This run uses the IHP SG13G2 PDK with a modified .lib file. The gates' delay, capacitance and power values were changed, so the results differ from those of the original IHP SG13G2. The other PDK files (.lef, .gds, wire RC) are unchanged.

`src/rtl/scoreboard_register_file.sv`:
```
// Register file with per-register pending (scoreboard) bits, two write ports,
// two combinational read ports with optional forwarding, and a sweep-clear FSM.
module scoreboard_register_file #(
   parameter int DATA_W   = 8,
   parameter int ADDR_W   = 3,
   parameter int ZERO_REG = 1,
   parameter int BYPASS   = 1
) (
   input  logic                          clk,
   input  logic                          rst,
   input  logic [ADDR_W-1:0]             rd_addr_a,
   input  logic [ADDR_W-1:0]             rd_addr_b,
   output logic [DATA_W-1:0]             rd_data_a,
   output logic [DATA_W-1:0]             rd_data_b,
   output logic                          rd_pend_a,
   output logic                          rd_pend_b,
   input  logic                          we0,
   input  logic                          we1,
   input  logic [ADDR_W-1:0]             waddr0,
   input  logic [ADDR_W-1:0]             waddr1,
   input  logic [DATA_W-1:0]             wdata0,
   input  logic [DATA_W-1:0]             wdata1,
   input  logic                          rsv_en,
   input  logic [ADDR_W-1:0]             rsv_addr,
   input  logic                          clr_req,
   output logic                          busy,
   output logic [(2**ADDR_W)*DATA_W-1:0] dbg_regs
);

   localparam int DEPTH = 2 ** ADDR_W;

   typedef enum logic {
      IDLE  = 1'b0,
      CLEAR = 1'b1
   } state_t;

   state_t              state_q, state_d;
   logic [ADDR_W-1:0]   idx_q, idx_d;
   logic [DATA_W-1:0]   regs_q [DEPTH];
   logic [DATA_W-1:0]   regs_d [DEPTH];
   logic [DEPTH-1:0]    pend_q, pend_d;

   logic                wr_ok0, wr_ok1, rsv_ok;
   logic [ADDR_W-1:0]   rd_addr [2];
   logic [DATA_W-1:0]   rd_data [2];
   logic                rd_pend [2];

   // Accesses to a hard-wired zero register are discarded up front so that
   // neither the update path nor the forwarding path has to special-case them.
   always_comb begin
      wr_ok0 = we0    && (state_q == IDLE) && !((ZERO_REG != 0) && (waddr0 == '0));
      wr_ok1 = we1    && (state_q == IDLE) && !((ZERO_REG != 0) && (waddr1 == '0));
      rsv_ok = rsv_en && (state_q == IDLE) && !((ZERO_REG != 0) && (rsv_addr == '0));
   end

   always_comb begin
      state_d = state_q;
      idx_d   = idx_q;
      regs_d  = regs_q;
      pend_d  = pend_q;
      case (state_q)
         IDLE: begin
            if (clr_req) begin
               state_d = CLEAR;
               idx_d   = '0;
            end
            // Port 1 is applied last so it wins a same-address collision;
            // the reserve comes after both writes so it leaves the bit set.
            if (wr_ok0) begin
               regs_d[waddr0] = wdata0;
               pend_d[waddr0] = 1'b0;
            end
            if (wr_ok1) begin
               regs_d[waddr1] = wdata1;
               pend_d[waddr1] = 1'b0;
            end
            if (rsv_ok) begin
               pend_d[rsv_addr] = 1'b1;
            end
         end
         CLEAR: begin
            regs_d[idx_q] = '0;
            pend_d[idx_q] = 1'b0;
            idx_d         = idx_q + 1'b1;
            if (idx_q == ADDR_W'(DEPTH - 1)) begin
               state_d = IDLE;
               idx_d   = '0;
            end
         end
         default: begin
            state_d = IDLE;
            idx_d   = '0;
         end
      endcase
   end

   always_ff @(posedge clk) begin
      if (rst) begin
         state_q <= IDLE;
         idx_q   <= '0;
         pend_q  <= '0;
         for (int i = 0; i < DEPTH; i++) begin
            regs_q[i] <= '0;
         end
      end else begin
         state_q <= state_d;
         idx_q   <= idx_d;
         pend_q  <= pend_d;
         for (int i = 0; i < DEPTH; i++) begin
            regs_q[i] <= regs_d[i];
         end
      end
   end

   assign rd_addr[0] = rd_addr_a;
   assign rd_addr[1] = rd_addr_b;

   // Forwarding only applies in IDLE; wr_ok*/rsv_ok are already gated by it.
   always_comb begin
      for (int p = 0; p < 2; p++) begin
         rd_data[p] = regs_q[rd_addr[p]];
         rd_pend[p] = pend_q[rd_addr[p]];
         if (BYPASS != 0) begin
            if (wr_ok0 && (waddr0 == rd_addr[p])) begin
               rd_data[p] = wdata0;
               rd_pend[p] = 1'b0;
            end
            if (wr_ok1 && (waddr1 == rd_addr[p])) begin
               rd_data[p] = wdata1;
               rd_pend[p] = 1'b0;
            end
            if (((wr_ok0 && (waddr0 == rd_addr[p])) || (wr_ok1 && (waddr1 == rd_addr[p])))
                && rsv_ok && (rsv_addr == rd_addr[p])) begin
               rd_pend[p] = 1'b1;
            end
         end
         if ((ZERO_REG != 0) && (rd_addr[p] == '0)) begin
            rd_data[p] = '0;
            rd_pend[p] = 1'b0;
         end
      end
   end

   assign rd_data_a = rd_data[0];
   assign rd_data_b = rd_data[1];
   assign rd_pend_a = rd_pend[0];
   assign rd_pend_b = rd_pend[1];
   assign busy      = (state_q == CLEAR);

   always_comb begin
      dbg_regs = '0;
      for (int i = 0; i < DEPTH; i++) begin
         dbg_regs[i*DATA_W +: DATA_W] = regs_q[i];
      end
   end

endmodule

```
`config.mk`:
```
export PLATFORM = ihp-sg13g2
export DESIGN_NAME = scoreboard_register_file
export DESIGN_NICKNAME = d
export VERILOG_FILES = /design/src/rtl/scoreboard_register_file.sv
export SDC_FILE = /design/constraint.sdc
export NUM_CORES = 1
export LEC_CHECK = 0
export BUFFER_PORTS_ARGS = -buffer_cell sg13g2_buf_2
export CORE_MARGIN = 20
export CORE_UTILIZATION = 40
export DETAILED_ROUTE_END_ITERATION = 6
export HOLD_SLACK_MARGIN = 0.03
export LIB_FILES = /design/modified/sg13g2_stdcell_typ_1p20V_25C.lib
export PLACE_DENSITY = 0.59
export SLEW_MARGIN = 20
export SYNTH_ARGS = -nofsm -noshare
export SYNTH_HDL_FRONTEND = slang
export SYNTH_SLANG_ARGS = --single-unit
```
`constraint.sdc`:
```
create_clock -name clk -period 0.9 [get_ports clk]
set_input_delay 0.045 -clock clk [delete_from_list [all_inputs] [get_ports clk]]
set_output_delay 0.045 -clock clk [all_outputs]
set_load 0.01 [all_outputs]
```
`ihp-sg13g2_excerpts/config.mk`:
```
# Some lines of ihp-sg13g2/config.mk
# The design's config.mk overrides what is set with ?=.
export DONT_USE_CELLS += \
sg13g2_lgcp_1 \
sg13g2_sighold \
sg13g2_slgcp_1 \
sg13g2_dfrbp_2
export IO_PLACER_V ?= Metal2
export IO_PLACER_H ?= Metal3
export CORE_MARGIN ?= 17.5
export PLACE_DENSITY ?= 0.65
export MIN_ROUTING_LAYER    ?= Metal2
export MAX_ROUTING_LAYER    ?= Metal5
```
`ihp-sg13g2_excerpts/tech.lef`:
```
# Some lines of ihp-sg13g2/lef/sg13g2_tech.lef
LAYER Metal1
  TYPE ROUTING ;
  DIRECTION HORIZONTAL ;
  PITCH 0.42 ;
  WIDTH 0.16 ;
END Metal1
LAYER Metal2
  TYPE ROUTING ;
  DIRECTION VERTICAL ;
  PITCH 0.48 ;
  WIDTH 0.20 ;
END Metal2
LAYER Metal3
  TYPE ROUTING ;
  DIRECTION HORIZONTAL ;
  PITCH 0.42 ;
  WIDTH 0.20 ;
END Metal3
LAYER Metal4
  TYPE ROUTING ;
  DIRECTION VERTICAL ;
  PITCH 0.48 ;
  WIDTH 0.20 ;
END Metal4
LAYER Metal5
  TYPE ROUTING ;
  DIRECTION HORIZONTAL ;
  PITCH 0.42 ;
  WIDTH 0.20 ;
END Metal5
# Some lines of ihp-sg13g2/lef/sg13g2_stdcell.lef
SITE CoreSite
  CLASS CORE ;
  SIZE 0.48 BY 3.78 ;
END CoreSite
```
`ihp-sg13g2_excerpts/setRC.tcl`:
```
# Some lines of ihp-sg13g2/setRC.tcl
# Resistance in kohm and capacitance in pF, per um of wire. Final timing uses extracted values instead.
set_layer_rc -layer Metal2 -resistance 2.53519E-03 -capacitance 1.69121E-04
set_layer_rc -layer Metal3 -resistance 1.54329E-03 -capacitance 1.82832E-04
set_layer_rc -layer Metal4 -resistance 6.31424E-04 -capacitance 1.66454E-04
set_layer_rc -layer Metal5 -resistance 6.84051E-04 -capacitance 8.57431E-05
set_wire_rc -signal -resistance 2.07259E-03 -capacitance 1.73072E-04
set_wire_rc -clock -resistance 2.48603E-03 -capacitance 1.44812E-04
```
`ihp-sg13g2_excerpts/modified/cells.lib`:
```
/* Modified .lib (not the original IHP SG13G2 values) */
/* Excerpt of the modified library that the flow read. It holds, for a selection of cell families,
   the type with the most instances after synthesis (run 1). Some cells of the worst setup path
   after synthesis (run 1) are included. Some of that path's arcs have their delay table, with only
   the index points near the path's slews and loads. Of an arc's conditions, only those that set its
   delay on the path are kept. The other tables are samples, cut to their first index points. Other
   cells, attributes and tables are omitted. */
/* /design/modified/sg13g2_stdcell_typ_1p20V_25C.lib (modified) */
library (sg13g2_stdcell_typ_1p20V_25C) {
  delay_model : table_lookup;
  capacitive_load_unit (1,pf);
  leakage_power_unit : "1pW";
  time_unit : "1ns";
  voltage_unit : "1V";
  nom_voltage : 1.2;
  power_lut_template (POWER_7x7ds1) {
    variable_1 : input_transition_time;
    variable_2 : total_output_net_capacitance;
  }
  lu_table_template (TIMING_DELAY_7x7ds1) {
    variable_1 : input_net_transition;
    variable_2 : total_output_net_capacitance;
  }
  power_lut_template (passive_POWER_7x1ds1) {
    variable_1 : input_transition_time;
  }
  cell (sg13g2_a21o_1) {
    area : 12.7008;
    pin (X) {
      direction : "output";
      function : "((A1*A2)+B1)";
      timing () {
        related_pin : "A2";
        timing_sense : positive_unate;
        timing_type : combinational;
        when : "!B1";
        cell_fall (TIMING_DELAY_7x7ds1) {
          index_1 ("0.0186, 0.0966, 0.174");
          index_2 ("0.001, 0.0234");
          values ( \
            "0.0814479, 0.133677", \
            "0.106761, 0.159523", \
            "0.124378, 0.178254" \
          );
        }
      }
    }
    pin (A1) {
      direction : "input";
      capacitance : 0.00288063;
    }
    pin (A2) {
      direction : "input";
      capacitance : 0.00297578;
    }
    pin (B1) {
      direction : "input";
      capacitance : 0.00278953;
    }
  }
  cell (sg13g2_a21oi_1) {
    area : 9.072;
    cell_leakage_power : 163.702;
    pin (Y) {
      direction : "output";
      function : "!((A1*A2)+B1)";
      internal_power () {
        related_pin : "B1";
        rise_power (POWER_7x7ds1) {
          index_1 ("0.0186, 0.0966, 0.174");
          index_2 ("0.001, 0.0234");
          values ( \
            "0.00191816, 0.00230087", \
            "0.00186732, 0.00208801", \
            "0.00199903, 0.00202253" \
          );
        }
      }
    }
    pin (A1) {
      direction : "input";
      capacitance : 0.00319476;
    }
    pin (A2) {
      direction : "input";
      capacitance : 0.00323246;
    }
    pin (B1) {
      direction : "input";
      capacitance : 0.00305099;
    }
  }
  cell (sg13g2_and2_1) {
    area : 9.072;
    cell_leakage_power : 105.96;
    pin (X) {
      direction : "output";
      function : "(A*B)";
      timing () {
        related_pin : "A";
        timing_sense : positive_unate;
        timing_type : combinational;
        cell_rise (TIMING_DELAY_7x7ds1) {
          index_1 ("0.0186, 0.0966, 0.174");
          index_2 ("0.001, 0.0234");
          values ( \
            "0.0583418, 0.118872", \
            "0.0866687, 0.148056", \
            "0.105258, 0.167372" \
          );
        }
      }
    }
    pin (A) {
      direction : "input";
      capacitance : 0.00211032;
    }
    pin (B) {
      direction : "input";
      capacitance : 0.00210498;
    }
  }
  cell (sg13g2_buf_1) {
    area : 7.2576;
    cell_leakage_power : 145.618;
    pin (X) {
      direction : "output";
      function : "A";
    }
    pin (A) {
      direction : "input";
      capacitance : 0.00178808;
    }
  }
  cell (sg13g2_buf_2) {
    area : 9.072;
    pin (X) {
      direction : "output";
      function : "A";
      timing () {
        related_pin : "A";
        timing_sense : positive_unate;
        timing_type : combinational;
        cell_rise (TIMING_DELAY_7x7ds1) {
          index_1 ("0.0186, 0.0966, 0.174");
          index_2 ("0.001, 0.0468, 0.078");
          values ( \
            "0.045976, 0.103486, 0.139373", \
            "0.0766769, 0.135073, 0.170921", \
            "0.0965411, 0.156152, 0.192055" \
          );
        }
      }
    }
    pin (A) {
      direction : "input";
      capacitance : 0.00206922;
    }
  }
  cell (sg13g2_buf_8) {
    area : 23.5872;
    pin (X) {
      direction : "output";
      function : "A";
      timing () {
        related_pin : "A";
        timing_sense : positive_unate;
        timing_type : combinational;
        cell_fall (TIMING_DELAY_7x7ds1) {
          index_1 ("0.0186, 0.0966");
          index_2 ("0.001, 0.1872, 0.312");
          values ( \
            "0.0516935, 0.105439, 0.134728", \
            "0.0821624, 0.1369, 0.166238" \
          );
        }
      }
    }
    pin (A) {
      direction : "input";
      capacitance : 0.00676697;
    }
  }
  cell (sg13g2_dfrbpq_1) {
    area : 48.9888;
    cell_leakage_power : 342.046;
    pin (Q) {
      direction : "output";
      function : "IQ";
      timing () {
        related_pin : "CLK";
        timing_sense : non_unate;
        timing_type : rising_edge;
        cell_fall (TIMING_DELAY_7x7ds1) {
          index_1 ("0.0186, 0.0966, 0.174");
          index_2 ("0.001, 0.0234");
          values ( \
            "0.131142, 0.17775", \
            "0.16311, 0.209825", \
            "0.1846, 0.231291" \
          );
        }
      }
    }
    pin (CLK) {
      direction : "input";
      capacitance : 0.00227114;
      internal_power () {
        rise_power (passive_POWER_7x1ds1) {
          index_1 ("0.0186, 0.0966, 0.174");
          values ( \
            "0.0079537, 0.00767556, 0.00769457" \
          );
        }
      }
    }
    pin (D) {
      direction : "input";
      capacitance : 0.00116409;
    }
    pin (RESET_B) {
      direction : "input";
      capacitance : 0.00417106;
    }
    ff (IQ,IQN) {
      clear : "RESET_B'";
      clocked_on : "CLK";
      next_state : "D";
    }
  }
  cell (sg13g2_inv_1) {
    area : 5.4432;
    cell_leakage_power : 40.9521;
    pin (Y) {
      direction : "output";
      function : "!(A)";
      timing () {
        related_pin : "A";
        timing_sense : negative_unate;
        timing_type : combinational;
        cell_rise (TIMING_DELAY_7x7ds1) {
          index_1 ("0.0186, 0.0966");
          index_2 ("0.001, 0.0234, 0.039");
          values ( \
            "0.0133671, 0.055183, 0.0832891", \
            "0.0258917, 0.0827964, 0.112022" \
          );
        }
      }
    }
    pin (A) {
      direction : "input";
      capacitance : 0.00278143;
    }
  }
  cell (sg13g2_mux2_1) {
    area : 18.144;
    cell_leakage_power : 295.607;
    pin (X) {
      direction : "output";
      function : "(!S*A0)+(S*A1)";
      timing () {
        related_pin : "A0";
        timing_sense : positive_unate;
        timing_type : combinational;
        cell_rise (TIMING_DELAY_7x7ds1) {
          index_1 ("0.0186, 0.0966, 0.174");
          index_2 ("0.001, 0.0234, 0.039");
          values ( \
            "0.0567666, 0.107509, 0.139404", \
            "0.0822841, 0.133266, 0.16523", \
            "0.0996486, 0.151272, 0.183339" \
          );
        }
      }
      internal_power () {
        related_pin : "S";
        rise_power (POWER_7x7ds1) {
          index_1 ("0.0186, 0.0966");
          index_2 ("0.001, 0.0234, 0.039");
          values ( \
            "0.0058999, 0.00614729, 0.00616517", \
            "0.00584053, 0.00607537, 0.00611333" \
          );
        }
      }
    }
    pin (A0) {
      direction : "input";
      capacitance : 0.0020298;
    }
    pin (A1) {
      direction : "input";
      capacitance : 0.00210577;
    }
    pin (S) {
      direction : "input";
      capacitance : 0.00368673;
    }
  }
  cell (sg13g2_nand2_1) {
    area : 7.2576;
    cell_leakage_power : 86.1203;
    pin (Y) {
      direction : "output";
      function : "!(A*B)";
    }
    pin (A) {
      direction : "input";
      capacitance : 0.00225103;
    }
    pin (B) {
      direction : "input";
      capacitance : 0.00232293;
    }
  }
  cell (sg13g2_nand2b_2) {
    area : 14.5152;
    pin (Y) {
      direction : "output";
      function : "!(!A_N*B)";
      timing () {
        related_pin : "A_N";
        timing_sense : positive_unate;
        timing_type : combinational;
        cell_fall (TIMING_DELAY_7x7ds1) {
          index_1 ("0.0186, 0.0966");
          index_2 ("0.001, 0.0468, 0.078");
          values ( \
            "0.068213, 0.152469, 0.206529", \
            "0.0991335, 0.183571, 0.237701" \
          );
        }
      }
    }
    pin (A_N) {
      direction : "input";
      capacitance : 0.00171575;
    }
    pin (B) {
      direction : "input";
      capacitance : 0.00438021;
    }
  }
  cell (sg13g2_nor2_1) {
    area : 7.2576;
    cell_leakage_power : 116.093;
    pin (Y) {
      direction : "output";
      function : "!(A+B)";
    }
    pin (A) {
      direction : "input";
      capacitance : 0.00264539;
    }
    pin (B) {
      direction : "input";
      capacitance : 0.00253958;
    }
  }
  cell (sg13g2_nor4_1) {
    area : 10.8864;
    pin (Y) {
      direction : "output";
      function : "!(A+B+C+D)";
      timing () {
        related_pin : "D";
        timing_sense : negative_unate;
        timing_type : combinational;
        cell_rise (TIMING_DELAY_7x7ds1) {
          index_1 ("0.0186, 0.0966");
          index_2 ("0.001, 0.0234, 0.039");
          values ( \
            "0.0634413, 0.303209, 0.466442", \
            "0.085209, 0.325882, 0.489878" \
          );
        }
      }
    }
    pin (A) {
      direction : "input";
      capacitance : 0.00259847;
    }
    pin (B) {
      direction : "input";
      capacitance : 0.00261261;
    }
    pin (C) {
      direction : "input";
      capacitance : 0.00258593;
    }
    pin (D) {
      direction : "input";
      capacitance : 0.00246435;
    }
  }
  cell (sg13g2_o21ai_1) {
    area : 9.072;
    cell_leakage_power : 126.64;
    pin (Y) {
      direction : "output";
      function : "!((A1+A2)*B1)";
      timing () {
        related_pin : "A1";
        timing_sense : negative_unate;
        timing_type : combinational;
        cell_rise (TIMING_DELAY_7x7ds1) {
          index_1 ("0.0186, 0.0966");
          index_2 ("0.001, 0.0234");
          values ( \
            "0.0481259, 0.161011", \
            "0.0686508, 0.184343" \
          );
        }
      }
    }
    pin (A1) {
      direction : "input";
      capacitance : 0.00316926;
    }
    pin (A2) {
      direction : "input";
      capacitance : 0.00314016;
    }
    pin (B1) {
      direction : "input";
      capacitance : 0.00301705;
    }
  }
  cell (sg13g2_or3_1) {
    area : 12.7008;
    cell_leakage_power : 140.211;
    pin (X) {
      direction : "output";
      function : "(A+B+C)";
      timing () {
        related_pin : "B";
        timing_sense : positive_unate;
        timing_type : combinational;
        cell_rise (TIMING_DELAY_7x7ds1) {
          index_1 ("0.0186, 0.0966");
          index_2 ("0.001, 0.0234");
          values ( \
            "0.0408805, 0.084911", \
            "0.0665577, 0.110999" \
          );
        }
      }
    }
    pin (A) {
      direction : "input";
      capacitance : 0.00215321;
    }
    pin (B) {
      direction : "input";
      capacitance : 0.00209793;
    }
    pin (C) {
      direction : "input";
      capacitance : 0.00199456;
    }
  }
  cell (sg13g2_tiehi) {
    area : 7.2576;
    cell_leakage_power : 37.743;
    pin (L_HI) {
      direction : "output";
      function : "1";
    }
  }
  cell (sg13g2_xor2_1) {
    area : 14.5152;
    cell_leakage_power : 188.513;
    pin (X) {
      direction : "output";
      function : "(A^B)";
      timing () {
        related_pin : "A";
        timing_sense : non_unate;
        timing_type : combinational;
        cell_rise (TIMING_DELAY_7x7ds1) {
          index_1 ("0.0186, 0.0966, 0.174");
          index_2 ("0.001, 0.0234, 0.039");
          values ( \
            "0.0681224, 0.221174, 0.325998", \
            "0.101314, 0.25957, 0.364735", \
            "0.121626, 0.291891, 0.397937" \
          );
        }
      }
    }
    pin (A) {
      direction : "input";
      capacitance : 0.00505584;
    }
    pin (B) {
      direction : "input";
      capacitance : 0.00451934;
    }
  }
}
```
Results with the modified .lib:
# Use of the excerpt's cells after synthesis (run 1)

Cells by type:

| library cell                  | number | total area (sq um) |
|---|---|---|
| dfrbpq_1                      | 75     | 3674.2 |
| nor2_1                        | 62     | 450.0 |
| nand2_1                       | 59     | 428.2 |
| a21oi_1                       | 58     | 526.2 |
| buf_1                         | 45     | 326.6 |
| o21ai_1                       | 39     | 353.8 |
| mux2_1                        | 38     | 689.5 |
| a21o_1                        | 26     | 330.2 |
| buf_2                         | 22     | 199.6 |
| inv_1                         | 18     | 98.0 |
| or3_1                         | 11     | 139.7 |
| and2_1                        | 10     | 90.7 |
| xor2_1                        | 8      | 116.1 |
| nor4_1                        | 3      | 32.7 |
| buf_8                         | 2      | 47.2 |
| nand2b_2                      | 1      | 14.5 |
| tiehi                         | 1      | 7.3 |
| types not in the excerpt (22) | 206    | 3239.9 |
| total                         | 684    | 10764.2 |

# Slew, load and delay along the worst setup path after synthesis (run 1)

Ideal clock, no wire load.

Path type: register -> register
Launch clock arrival: 0.0000 ns

Arc by arc:

| library cell | arc      | edge in and out | input slew (ns) | output load (pF) | cell delay (ns) | output arrival (ns) |
|---|---|---|---|---|---|---|
| dfrbpq_1     | CLK to Q | rise to fall    | 0.0000          | 0.0166           | 0.1561          | 0.1561 |
| buf_8        | A to X   | fall to fall    | 0.0505          | 0.0228           | 0.0705          | 0.2265 |
| nand2b_2     | A_N to Y | fall to fall    | 0.0206          | 0.0144           | 0.0937          | 0.3202 |
| nor4_1       | D to Y   | fall to rise    | 0.0474          | 0.0021           | 0.0833          | 0.4036 |
| buf_2        | A to X   | rise to rise    | 0.0903          | 0.0241           | 0.1036          | 0.5071 |
| or3_1        | B to X   | rise to rise    | 0.0506          | 0.0065           | 0.0624          | 0.5695 |
| a21oi_2      | A2 to Y  | rise to fall    | 0.0258          | 0.0234           | 0.0740          | 0.6434 |
| a21o_1       | A2 to X  | fall to fall    | 0.0706          | 0.0012           | 0.0987          | 0.7422 |

Data arrival time: 0.7422 ns
Data required time: 0.8004 ns
Path slack: 0.0582 ns

Results with the modified .lib:
==> results of run 1 <==
==> path summary, 6_finish.rpt <==
kind | from | endpoint | slack, ns | cells after the start
setup / recovery | busy | rd_data_b[7] | -0.20 | 7
setup reg to reg | busy | dbg_regs[47] | -0.09 | 10
hold reg to reg | dbg_regs[5] | dbg_regs[5] | 0.25 | 1
hold / removal | wdata0[7] | dbg_regs[39] | 0.05 | 3
==> layout make-up <==
type / instances / area (um^2) / area share [%]
clock buffers: 22 / 795 / 5.45
repair buffers: 290 / 2980 / 20.5
inverters: 19 / 105 / 0.722
multi-input cells: 506 / 6480 / 44.4
flip-flops and latches: 75 / 3680 / 25.2
tie cells: 75 / 544 / 3.73
==> registers in the layout, indices dropped and copies added, names as in the netlist <==
signal    flops
busy          1
pend_q        7
dbg_regs     64
idx_q         3
==> metrics by stage <==
step | worst slack, ns | hold WS, ns | total power, mW
after floorplan | 0.0582 | 0.136 | 4.10
after global placement | -0.0671 | 0.221 | 4.53
after detailed placement | -0.0680 | 0.221 | 4.55
after CTS | -0.188 | 0.0320 | 8.61
after global routing | -0.243 | 0.0319 | 8.96
final | -0.196 | 0.0468 | 8.68
==> logic make-up (layout without fill, tap and decap cells) <==
| kind of cell | after synthesis | in the layout |
|---|---|---|
| muxes | 72 | 72 |
| and+or+nand+nor | 269 | 269 |
| AOI/OAI and AO/OA | 151 | 151 |
| buffers and inverters | 102 | 331 |
| other | 1 | 75 |
| DFF | 75 | 75 |
| xor gates and xnor gates | 14 | 14 |
==> where the power goes <==
group | switching [mW] | internal, mW | total [mW]
Sequential | 0.0753 | 3.35 | 3.43
Combinational | 0.710 | 0.612 | 1.32
Clock | 1.06 | 2.88 | 3.93
==> tightest hold or removal path: stages <==
cell     delay [ns]
buf_2          0.07
a22oi_1        0.06
o21ai_1        0.05
==> cell usage in the layout, fill, tap and decap left out, types with 28 or more instances in the layout <==
cell type | netlist | layout
tiehi | 1 | 75
o21ai_1 | 39 | 39
nand3_1 | 29 | 29
dfrbpq_1 | 75 | 74
mux4_1 | 34 | 34
nor2_1 | 62 | 45
buf_2 | 22 | 165
nor3_1 | 38 | 28
buf_1 | 45 | 87
mux2_1 | 38 | 38
a21oi_1 | 58 | 42
nand2_1 | 59 | 49
==> what timing repair did <==
item / 4_1_cts / 5_1_grt
pin swaps: 32 / 32
setup buffers: 11 / 14
hold buffers: 9 / 0
endpoints found under the setup margin: 53 / 81
gates resized for setup: 56 / 80
endpoints found under the hold margin: 12 / 0
==> synth_stat cells, types with 2 or more instances <==
cell,n
dfrbpq_1,75
nor2_1,62
nand2_1,59
a21oi_1,58
buf_1,45
o21ai_1,39
mux2_1,38
nor3_1,38
mux4_1,34
nand3_1,29
a21o_1,26
nor2b_1,24
buf_2,22
inv_1,18
a22oi_1,16
buf_4,13
or3_1,11
and2_1,10
a221oi_1,9
xor2_1,8
nand4_1,7
nor4_2,6
xnor2_1,6
nand2b_1,4
nand3b_1,4
a21oi_2,3
and3_1,3
nor3_2,3
nor4_1,3
buf_8,2
==> layer usage <==
metal	GRT usage, %	routed length, um
Metal3	17.6	15800
Metal2	24.9	16200
Metal4	0.0953	1680
Metal5	0	13
==> flow_summary.yaml, run 1 <==
drt:
  starting_drt_drc_count: 476
  postRouteWirelength_um: 33800
  wl_per_cell_um: 34.2
  drt_pre_antenna_iters: 5
  drcViolationCount: 0
  postRouteAntennaNets: 0
  viasPerCell: 6.36
  vias: 6274
placement:
  placed_area_um2: 12700
  globalplace.congestion: 0.549
  hpwlAfterDp_um: 26900
  dp.cells: 937
  numPortBuffers: 119
pwr:
  cellLeakagePower_nw: 632
  vdd_drop_max_v: 0.0210
  power_density_nw_per_um2: 595
finish:
  layout.core_utilization_pct: 56.1
  finalNetCount: 1021
  number_of_inserted_diodes: 0
  nFillCells: 1457
  area.growth.synth_to_final_pct: 35.5
  post-route-cell-area_um2: 14600
  post_layout_nonfiller_instances: 987
  layout-drive-gt1-share_pct: 29.8
yosys:
  synth.ff_latch_count: 75
  synthTopCellsByArea: "dfrbpq_1, mux4_1, mux2_1, a21oi_1, nor2_1"
  postSynth.topFlopCell: "dfrbpq_1"
  avgSynthCellArea_um2: 15.7
  part_of_the_yosys_area_used_for_sequential_elements_pct: 34.1
  compound_gate_portion_of_the_synthesized_area_pct: 14.5
  post-synth-top-area-cell: "dfrbpq_1"
  synth.top_cell.area_share_pct: 34.1
  post_synthesis_share_of_cell_area_spent_on_xor_and_xnor_gates_pct: 1.89
  synth.area.mux_share_pct: 18.4
  syn_area_um2: 10800
  synth-simple-area-share_pct: 22.5
  synth_comb_area_leader: "simple AND/OR/NAND/NOR gates"
  synth.yosys.warnings: 1
  synthesized_netlist_cell_count: 684
  post_synth_num_cell_types: 39
clock_network:
  tritoncts_num_sinks: 75
  worst_skew_pair.late_latency_ns: 0.22
  path_clk_slew_ns: 0.02
  cts-buffers-inserted: 17
  cts_tree: "built"
  cts_htree_levels: 4
  cts_root_buf: "buf_8"
  ctsLongestPathBuffers: 2
grt:
  initial_antenna_violation_count: 0
  grt_max_degree: 17
  gr-usage-all-layers_pct: 10.5
  globalRouteOverflowTotal: 0
  grt_first_pass_wirelength_um: 48000
  first_global_vias: 6102
status:
  status: "complete, but fails checks"
  violations_in_the_final_reports: "fanout limit, setup timing"
setup_path:
  path_delay_family: "simple AND/OR/NAND/NOR gates"
  cpMaxStageDelayCell: "dfrbpq_2"
  timing.setup.critical_path_class: "reg2out"
  crit_required_ns: 0.85
  data_arrival_time_at_the_worst_slack_endpoint_ns: 1.05
  path_cells: "nand2b_2, nor4_2, a21oi_2, buf_8, mux2_1, a21oi_2, buf_2"
  cp_slowest_stage_delay_ns: 0.16
  cp.buffers_inverters: 2
  timing.critical_path.mode_cell: "a21oi_2"
  crit_path_start_kind: "flop"
  crit_fanout: 4
  critical_path.endpoint_type: "output pin"
timing:
  post-route-period-util_pct: 122
  timing.final.setup_violations: 67
  drv_fanout: 1
  fin_worst_skew_ns: 0.0127
  fmax_mhz: 912
  fin_crit_ns: 1.10
  setup_slack_ns: -0.196
  slew-limit-headroom_pct: 90.3
  final-hold-violation-count: 0
  rsz0062_at_grt: "true"
  timing.setup.tns_ns: -4.51
  slew_viol_final: 0
  worst_pin_slew_ns: 0.243
die:
  rows: 42
  die_area_um2: 41600
  core_area_um2: 26000
  die_x_um: 204
  initial_core_utilization_pct: 41.4
  die_height_um: 204
  num_tap_cells: 0
  ioPinCount: 120
run:
  max_cap_viol_count: 0
worst_hold_path:
  holdCritPathClass: "in2reg"
(Power assumes the default switching activity.)
==> run 2, diff against run 1 <==
- SETUP_SLACK_MARGIN: unset -> 0.05
Results with the modified .lib:
==> flow_summary.yaml, run 2 (synthesized netlist as in run 1, its figures left out) <==
finish:
  mostFrequentLayoutCells: "buf_2, buf_1, tiehi"
  finalNetCount: 1025
  layout.core_utilization_pct: 56.9
  number_of_inserted_diodes: 0
  max_ffs_per_register: 64
  post_layout_nonfiller_instances: 991
  area.growth.synth_to_final_pct: 37.4
  layout-drive-gt1-share_pct: 33.9
  mostFrequentLayoutCell: "buf_2"
  post-route-cell-area_um2: 14800
die:
  die_x_um: 204
  num_tap_cells: 0
  core_area_um2: 26000
  rows: 42
  die_area_um2: 41600
  initial_core_utilization_pct: 41.4
  die_height_um: 204
  ioPinCount: 120
clock_network:
  tritoncts_num_sinks: 75
  cts_htree_levels: 4
  cts-buffers-inserted: 17
  ctsLongestPathBuffers: 2
  cts_tree: "built"
  path_clk_slew_ns: 0.02
  cts_root_buf: "buf_8"
  worst_skew_pair.late_latency_ns: 0.22
drt:
  drcViolationCount: 0
  viasPerCell: 6.34
  starting_drt_drc_count: 421
  wl_per_cell_um: 34.4
  vias: 6283
  postRouteWirelength_um: 34100
  drt_pre_antenna_iters: 5
  postRouteAntennaNets: 0
pwr:
  cellLeakagePower_nw: 628
  power_report.internal_total_mw: 6.84
  p_sw_mw: 1.85
  vdd_drop_max_v: 0.0197
  power_density_nw_per_um2: 588
  power.share.combinational_pct: 15.5
  clock_power_share_pct: 45.2
  net_sw_share_pct: 21.3
  sequential_share_of_power_pct: 39.4
  fin_total_pwr_mw: 8.70
timing:
  rsz0062_at_grt: "true"
  final-hold-violation-count: 0
  timing.final.setup_violations: 39
  fmax_mhz: 881
  worst_pin_slew_ns: 0.196
  drv_fanout: 1
  post-route-period-util_pct: 126
  fin_worst_skew_ns: 0.0139
  setup_slack_ns: -0.234
  timing.setup.tns_ns: -4.26
  timing.hold.ws_ns: 0.0620
  slew-limit-headroom_pct: 92.2
  slew_viol_final: 0
  fin_crit_ns: 1.13
setup_path:
  critical_path.endpoint_type: "output pin"
  cp-startpoint: "busy"
  crit_required_ns: 0.85
  reg2reg_from: "busy"
  timing.setup.critical_path_class: "reg2out"
  data_arrival_time_at_the_worst_slack_endpoint_ns: 1.09
  crit_fanout: 4
  crit_path_start_kind: "flop"
grt:
  grt_first_pass_wirelength_um: 48900
  gr-usage-all-layers_pct: 10.6
  grt_max_degree: 17
  initial_antenna_violation_count: 0
  globalRouteOverflowTotal: 0
  first_global_vias: 6190
placement:
  dp.cells: 937
  placed_area_um2: 12700
  hpwlAfterDp_um: 26900
  globalplace.congestion: 0.549
  placement.setup.worst_slack_ns: -0.0680
  numPortBuffers: 119
run:
  max_cap_viol_count: 0
status:
  violations_in_the_final_reports: "fanout limit, setup timing"
  status: "complete, but fails checks"
worst_hold_path:
  holdCritPathClass: "in2reg"
  worst_hold_startpoint: "clr_req"
run 2: changes by cell type in the layout (fill, tap and decap cells not counted), moves of 7 or more:
cell / change
a21oi_1: -11
a21oi_2: +11
nor2_1: -9
nor2_2: +9
buf_2: +8
nand2_1: -8
nand2_2: +8
nor3_1: -7
nor3_2: +7
run 2: what timing repair did:
item | CTS | global route
endpoints found under the setup margin | 78 | 87
setup buffers | 16 | 7
gates resized for setup | 121 | 53
cloned | 0 | 0
hold buffers | 9 | 0
endpoints found under the hold margin | 12 | 0
pin swaps | 48 | 17
run 2: final cells by class:
type	count	area (um^2)
Fill cell	1446	11200
Tie cell	75	544
Inverter	19	105
Clock buffer	22	795
Multi-Input combinational cell	506	6650
Sequential cell	75	3680
Timing Repair Buffer	294	3020
run 2: routing by layer:
layer   part of all wire [%]  vias to the layer above  wire length (um)  track usage [%]
Metal1                     -                     3081                 -                -
Metal2                    48                     2929             16500             25.6
Metal3                    47                      266             15900             17.7
Metal4                   4.9                        7              1680            0.148
Metal5                  0.21                        -                71                0
run 2: power by group through the flow:
stage,Clock [mW],Sequential (mW),Combinational [mW]
3_5_place_dp,0,3.44,1.11
3_3_place_gp,0,3.44,1.09
6_report,3.93,3.42,1.34
4_1_cts,3.97,3.42,1.27
2_1_floorplan,0,3.42,0.680
5_1_grt,4.11,3.44,1.44
run 2: critical path, cell delays in order (launching register included):
cell and delay, ns:
dfrbpq_2 0.16, nand2b_2 0.10, buf_1 0.07, nor4_2 0.10, a21oi_2 0.12, buf_8 0.09, mux2_1 0.10, a21oi_2 0.06
buf_2 0.08
run 2: worst paths after layout:
| check | to | slack [ns] | cells past startpoint |
|---|---|---|---|
| max | rd_data_b[7] | -0.23 | 8 |
| min | idx_q[0] | 0.06 | 4 |
| max reg2reg | dbg_regs[40] | -0.07 | 9 |
| min reg2reg | dbg_regs[5] | 0.25 | 1 |
==> run 3, diff against run 2 <==
- ABC_AREA: unset -> 1
- PLACE_DENSITY: 0.59 -> 0.58
Results with the modified .lib:
==> flow_summary.yaml, run 3 <==
timing:
  final-hold-violation-count: 0
  worst_pin_slew_ns: 0.209
  setup_slack_ns: -0.206
  fin_crit_ns: 1.11
  post-route-period-util_pct: 123
  drv_fanout: 1
  fmax_mhz: 904
  rsz0062_at_grt: "true"
  slew_viol_final: 0
  slew-limit-headroom_pct: 91.7
  timing.final.setup_violations: 77
  fin_worst_skew_ns: 0.0200
pwr:
  vdd_drop_max_v: 0.0131
  fin_total_pwr_mw: 9.03
  cellLeakagePower_nw: 717
  power_density_nw_per_um2: 578
die:
  rows: 45
  die_x_um: 213
  ioPinCount: 120
  die_height_um: 213
  core_area_um2: 29400
  die_area_um2: 45400
  num_tap_cells: 0
  initial_core_utilization_pct: 40.8
status:
  violations_in_the_final_reports: "fanout limit, setup timing"
  status: "complete, but fails checks"
setup_path:
  path_delay_family: "simple AND/OR/NAND/NOR gates"
  crit_end: "rd_data_b[7]"
  critical_path.endpoint_type: "output pin"
  reg2reg_from: "busy"
  crit_fanout: 5
  cp-startpoint: "busy"
  timing.critical_path.mode_cell: "nand2_2"
  path_cells: "buf_8, nor2_2, o21ai_1, nor2_2, nand2_2, buf_1, nand2_2, inv_1, nand2_2, nor2b_2, buf_2"
  crit_path_start_kind: "flop"
  data_arrival_time_at_the_worst_slack_endpoint_ns: 1.06
  cp_slowest_stage_delay_ns: 0.16
  cp.buffers_inverters: 4
  rrSetupSlack_ns: -0.11
  critical_path.reg2reg.endpoint: "dbg_regs[50]"
  cpMaxStageDelayCell: "dfrbpq_2"
  cp.depth: 11
  crit_required_ns: 0.85
  timing.setup.critical_path_class: "reg2out"
  timing.reg2reg.worst_path_depth: 14
yosys:
  part_of_the_yosys_area_used_for_sequential_elements_pct: 31.1
  yosysMostFrequentCell: "o21ai_1"
  post-synth-top-area-cell: "dfrbpq_1"
  synth.top_cell.area_share_pct: 31.1
  synth.yosys.warnings: 1
  postSynth.topFlopCell: "dfrbpq_1"
  syn_area_um2: 12000
  synthTopCellsByArea: "dfrbpq_1, o21ai_1, nand3_1, nand2_1, a21oi_1"
  synthesized_netlist_cell_count: 1002
  avgSynthCellArea_um2: 12.0
  ys_top_cells_by_count: "o21ai_1, nand3_1, nand2_1"
  synth.ff_latch_count: 76
  post_synth_num_cell_types: 31
finish:
  nFillCells: 1808
  number_of_inserted_diodes: 0
  layout.core_utilization_pct: 53.2
  layout-drive-gt1-share_pct: 24.3
  max_ffs_per_register: 64
  mostFrequentLayoutCell: "buf_2"
  mostFrequentLayoutCells: "buf_2, o21ai_1, nand3_1"
  post-route-cell-area_um2: 15600
  area.growth.synth_to_final_pct: 30.5
  finalNetCount: 1354
clock_network:
  cts_root_buf: "buf_8"
  cts-buffers-inserted: 17
  path_clk_slew_ns: 0.02
  worst_skew_pair.late_latency_ns: 0.23
  ctsLongestPathBuffers: 2
  tritoncts_num_sinks: 76
  cts_tree: "built"
  cts_htree_levels: 4
drt:
  drt_pre_antenna_iters: 5
  wl_per_cell_um: 28.7
  starting_drt_drc_count: 434
  postRouteAntennaNets: 0
  vias: 7874
  drcViolationCount: 0
  postRouteWirelength_um: 37900
  viasPerCell: 5.97
grt:
  grt_first_pass_wirelength_um: 55500
  gr-usage-all-layers_pct: 11.1
  first_global_vias: 7687
  globalRouteOverflowTotal: 0
  grt_max_degree: 17
  initial_antenna_violation_count: 0
placement:
  placed_area_um2: 13600
  globalplace.congestion: 0.529
  placement.setup.worst_slack_ns: -0.0211
  numPortBuffers: 119
  hpwlAfterDp_um: 30200
run:
  max_cap_viol_count: 0
worst_hold_path:
  holdCritPathClass: "in2reg"
[run 3: changes by cell type in the layout (fill, tap and decap cells not counted), moves of 19 or more]
cell / before / now
buf_1: 84 / 103
a21o_1: 26 / 3
a21oi_1: 31 / 78
nand2b_1: 3 / 25
inv_1: 18 / 113
nand2_1: 41 / 106
nor3_2: 20 / 1
nand3_1: 29 / 141
nor3_1: 21 / 2
o21ai_1: 39 / 157
nand2_2: 19 / 38
mux4_1: 34 / 0
mux2_1: 38 / 1
[run 3: logic make-up after synthesis]
| group | Yosys count | synth area share [%] |
|---|---|---|
| other | 1 | 0.0606 |
| flip-flops | 76 | 31.1 |
| buffers and inverters | 219 | 15.9 |
| XOR/XNOR | 11 | 1.33 |
| AO/OA/AOI/OAI | 279 | 22.4 |
| multiplexers | 1 | 0.151 |
| AND/OR/NAND/NOR | 415 | 29.0 |
[run 3: how the worst min path moves through the flow]
stage                    from      endpoint  slack, ns  cells after the start
finish              wdata0[0]  dbg_regs[40]       0.05                      3
global route        wdata1[2]  dbg_regs[26]       0.03                      3
CTS                 wdata0[0]  dbg_regs[40]       0.04                      3
detailed placement  pend_q[0]     pend_q[0]       0.22                      2
global placement    pend_q[0]     pend_q[0]       0.21                      2
floorplan             clr_req      idx_q[0]       0.15                      3
[run 3: area by class of cell]
class                      count  area (um^2)  area share, %
sequential                    76         3720           23.8
clock buffer                  21          786           5.03
inverter                     126          731           4.68
timing repair buffer         314         3300           21.1
multi-input combinational    706         6540           41.8
tie                           76          552           3.53
[run 3: metrics by stage]
| stage | instances | hold WS [ns] | setup TNS, ns |
|---|---|---|---|
| finish | 1319 | 0.0507 | -5.69 |
| global route | 1319 | 0.0339 | -9.45 |
| CTS | 1300 | 0.0384 | -3.65 |
| detailed placement | 1254 | 0.221 | -0.0228 |
| global placement | 1254 | 0.213 | -0.0263 |
| floorplan | 1077 | 0.150 | 0 |
[run 3: worst register-to-register path, stage by stage (launching register included)]
cell and delay (ns):
dfrbpq_2 0.16, buf_8 0.06, nor2_2 0.04, nand2_2 0.04
buf_1 0.05, buf_1 0.05, buf_2 0.06, inv_2 0.02
nand3_1 0.07, buf_8 0.09, buf_8 0.07, nand3_1 0.03
nand3_1 0.07, nor2b_1 0.07, nor2_1 0.03
[run 3: routing by layer]
metal | vias up | GRT usage (%) | routed length [um]
Metal5 | - | 0 | 56
Metal4 | 11 | 0.413 | 1980
Metal3 | 309 | 19.4 | 18500
Metal2 | 3631 | 25.2 | 17300
Metal1 | 3923 | - | -
[run 3: what timing repair did]
| item | in CTS | in global routing |
|---|---|---|
| hold buffers | 7 | 2 |
| hold endpoints to repair | 7 | 1 |
| setup buffers | 18 | 17 |
| pin swaps | 51 | 33 |
| endpoints found under the setup margin | 70 | 84 |
| resized for setup | 88 | 41 |
[run 3: power by group]
part           switching (mW)  total, mW  internal (mW)
Clock                    1.05       3.90           2.86
Combinational           0.996       1.63          0.630
Sequential             0.0893       3.50           3.41
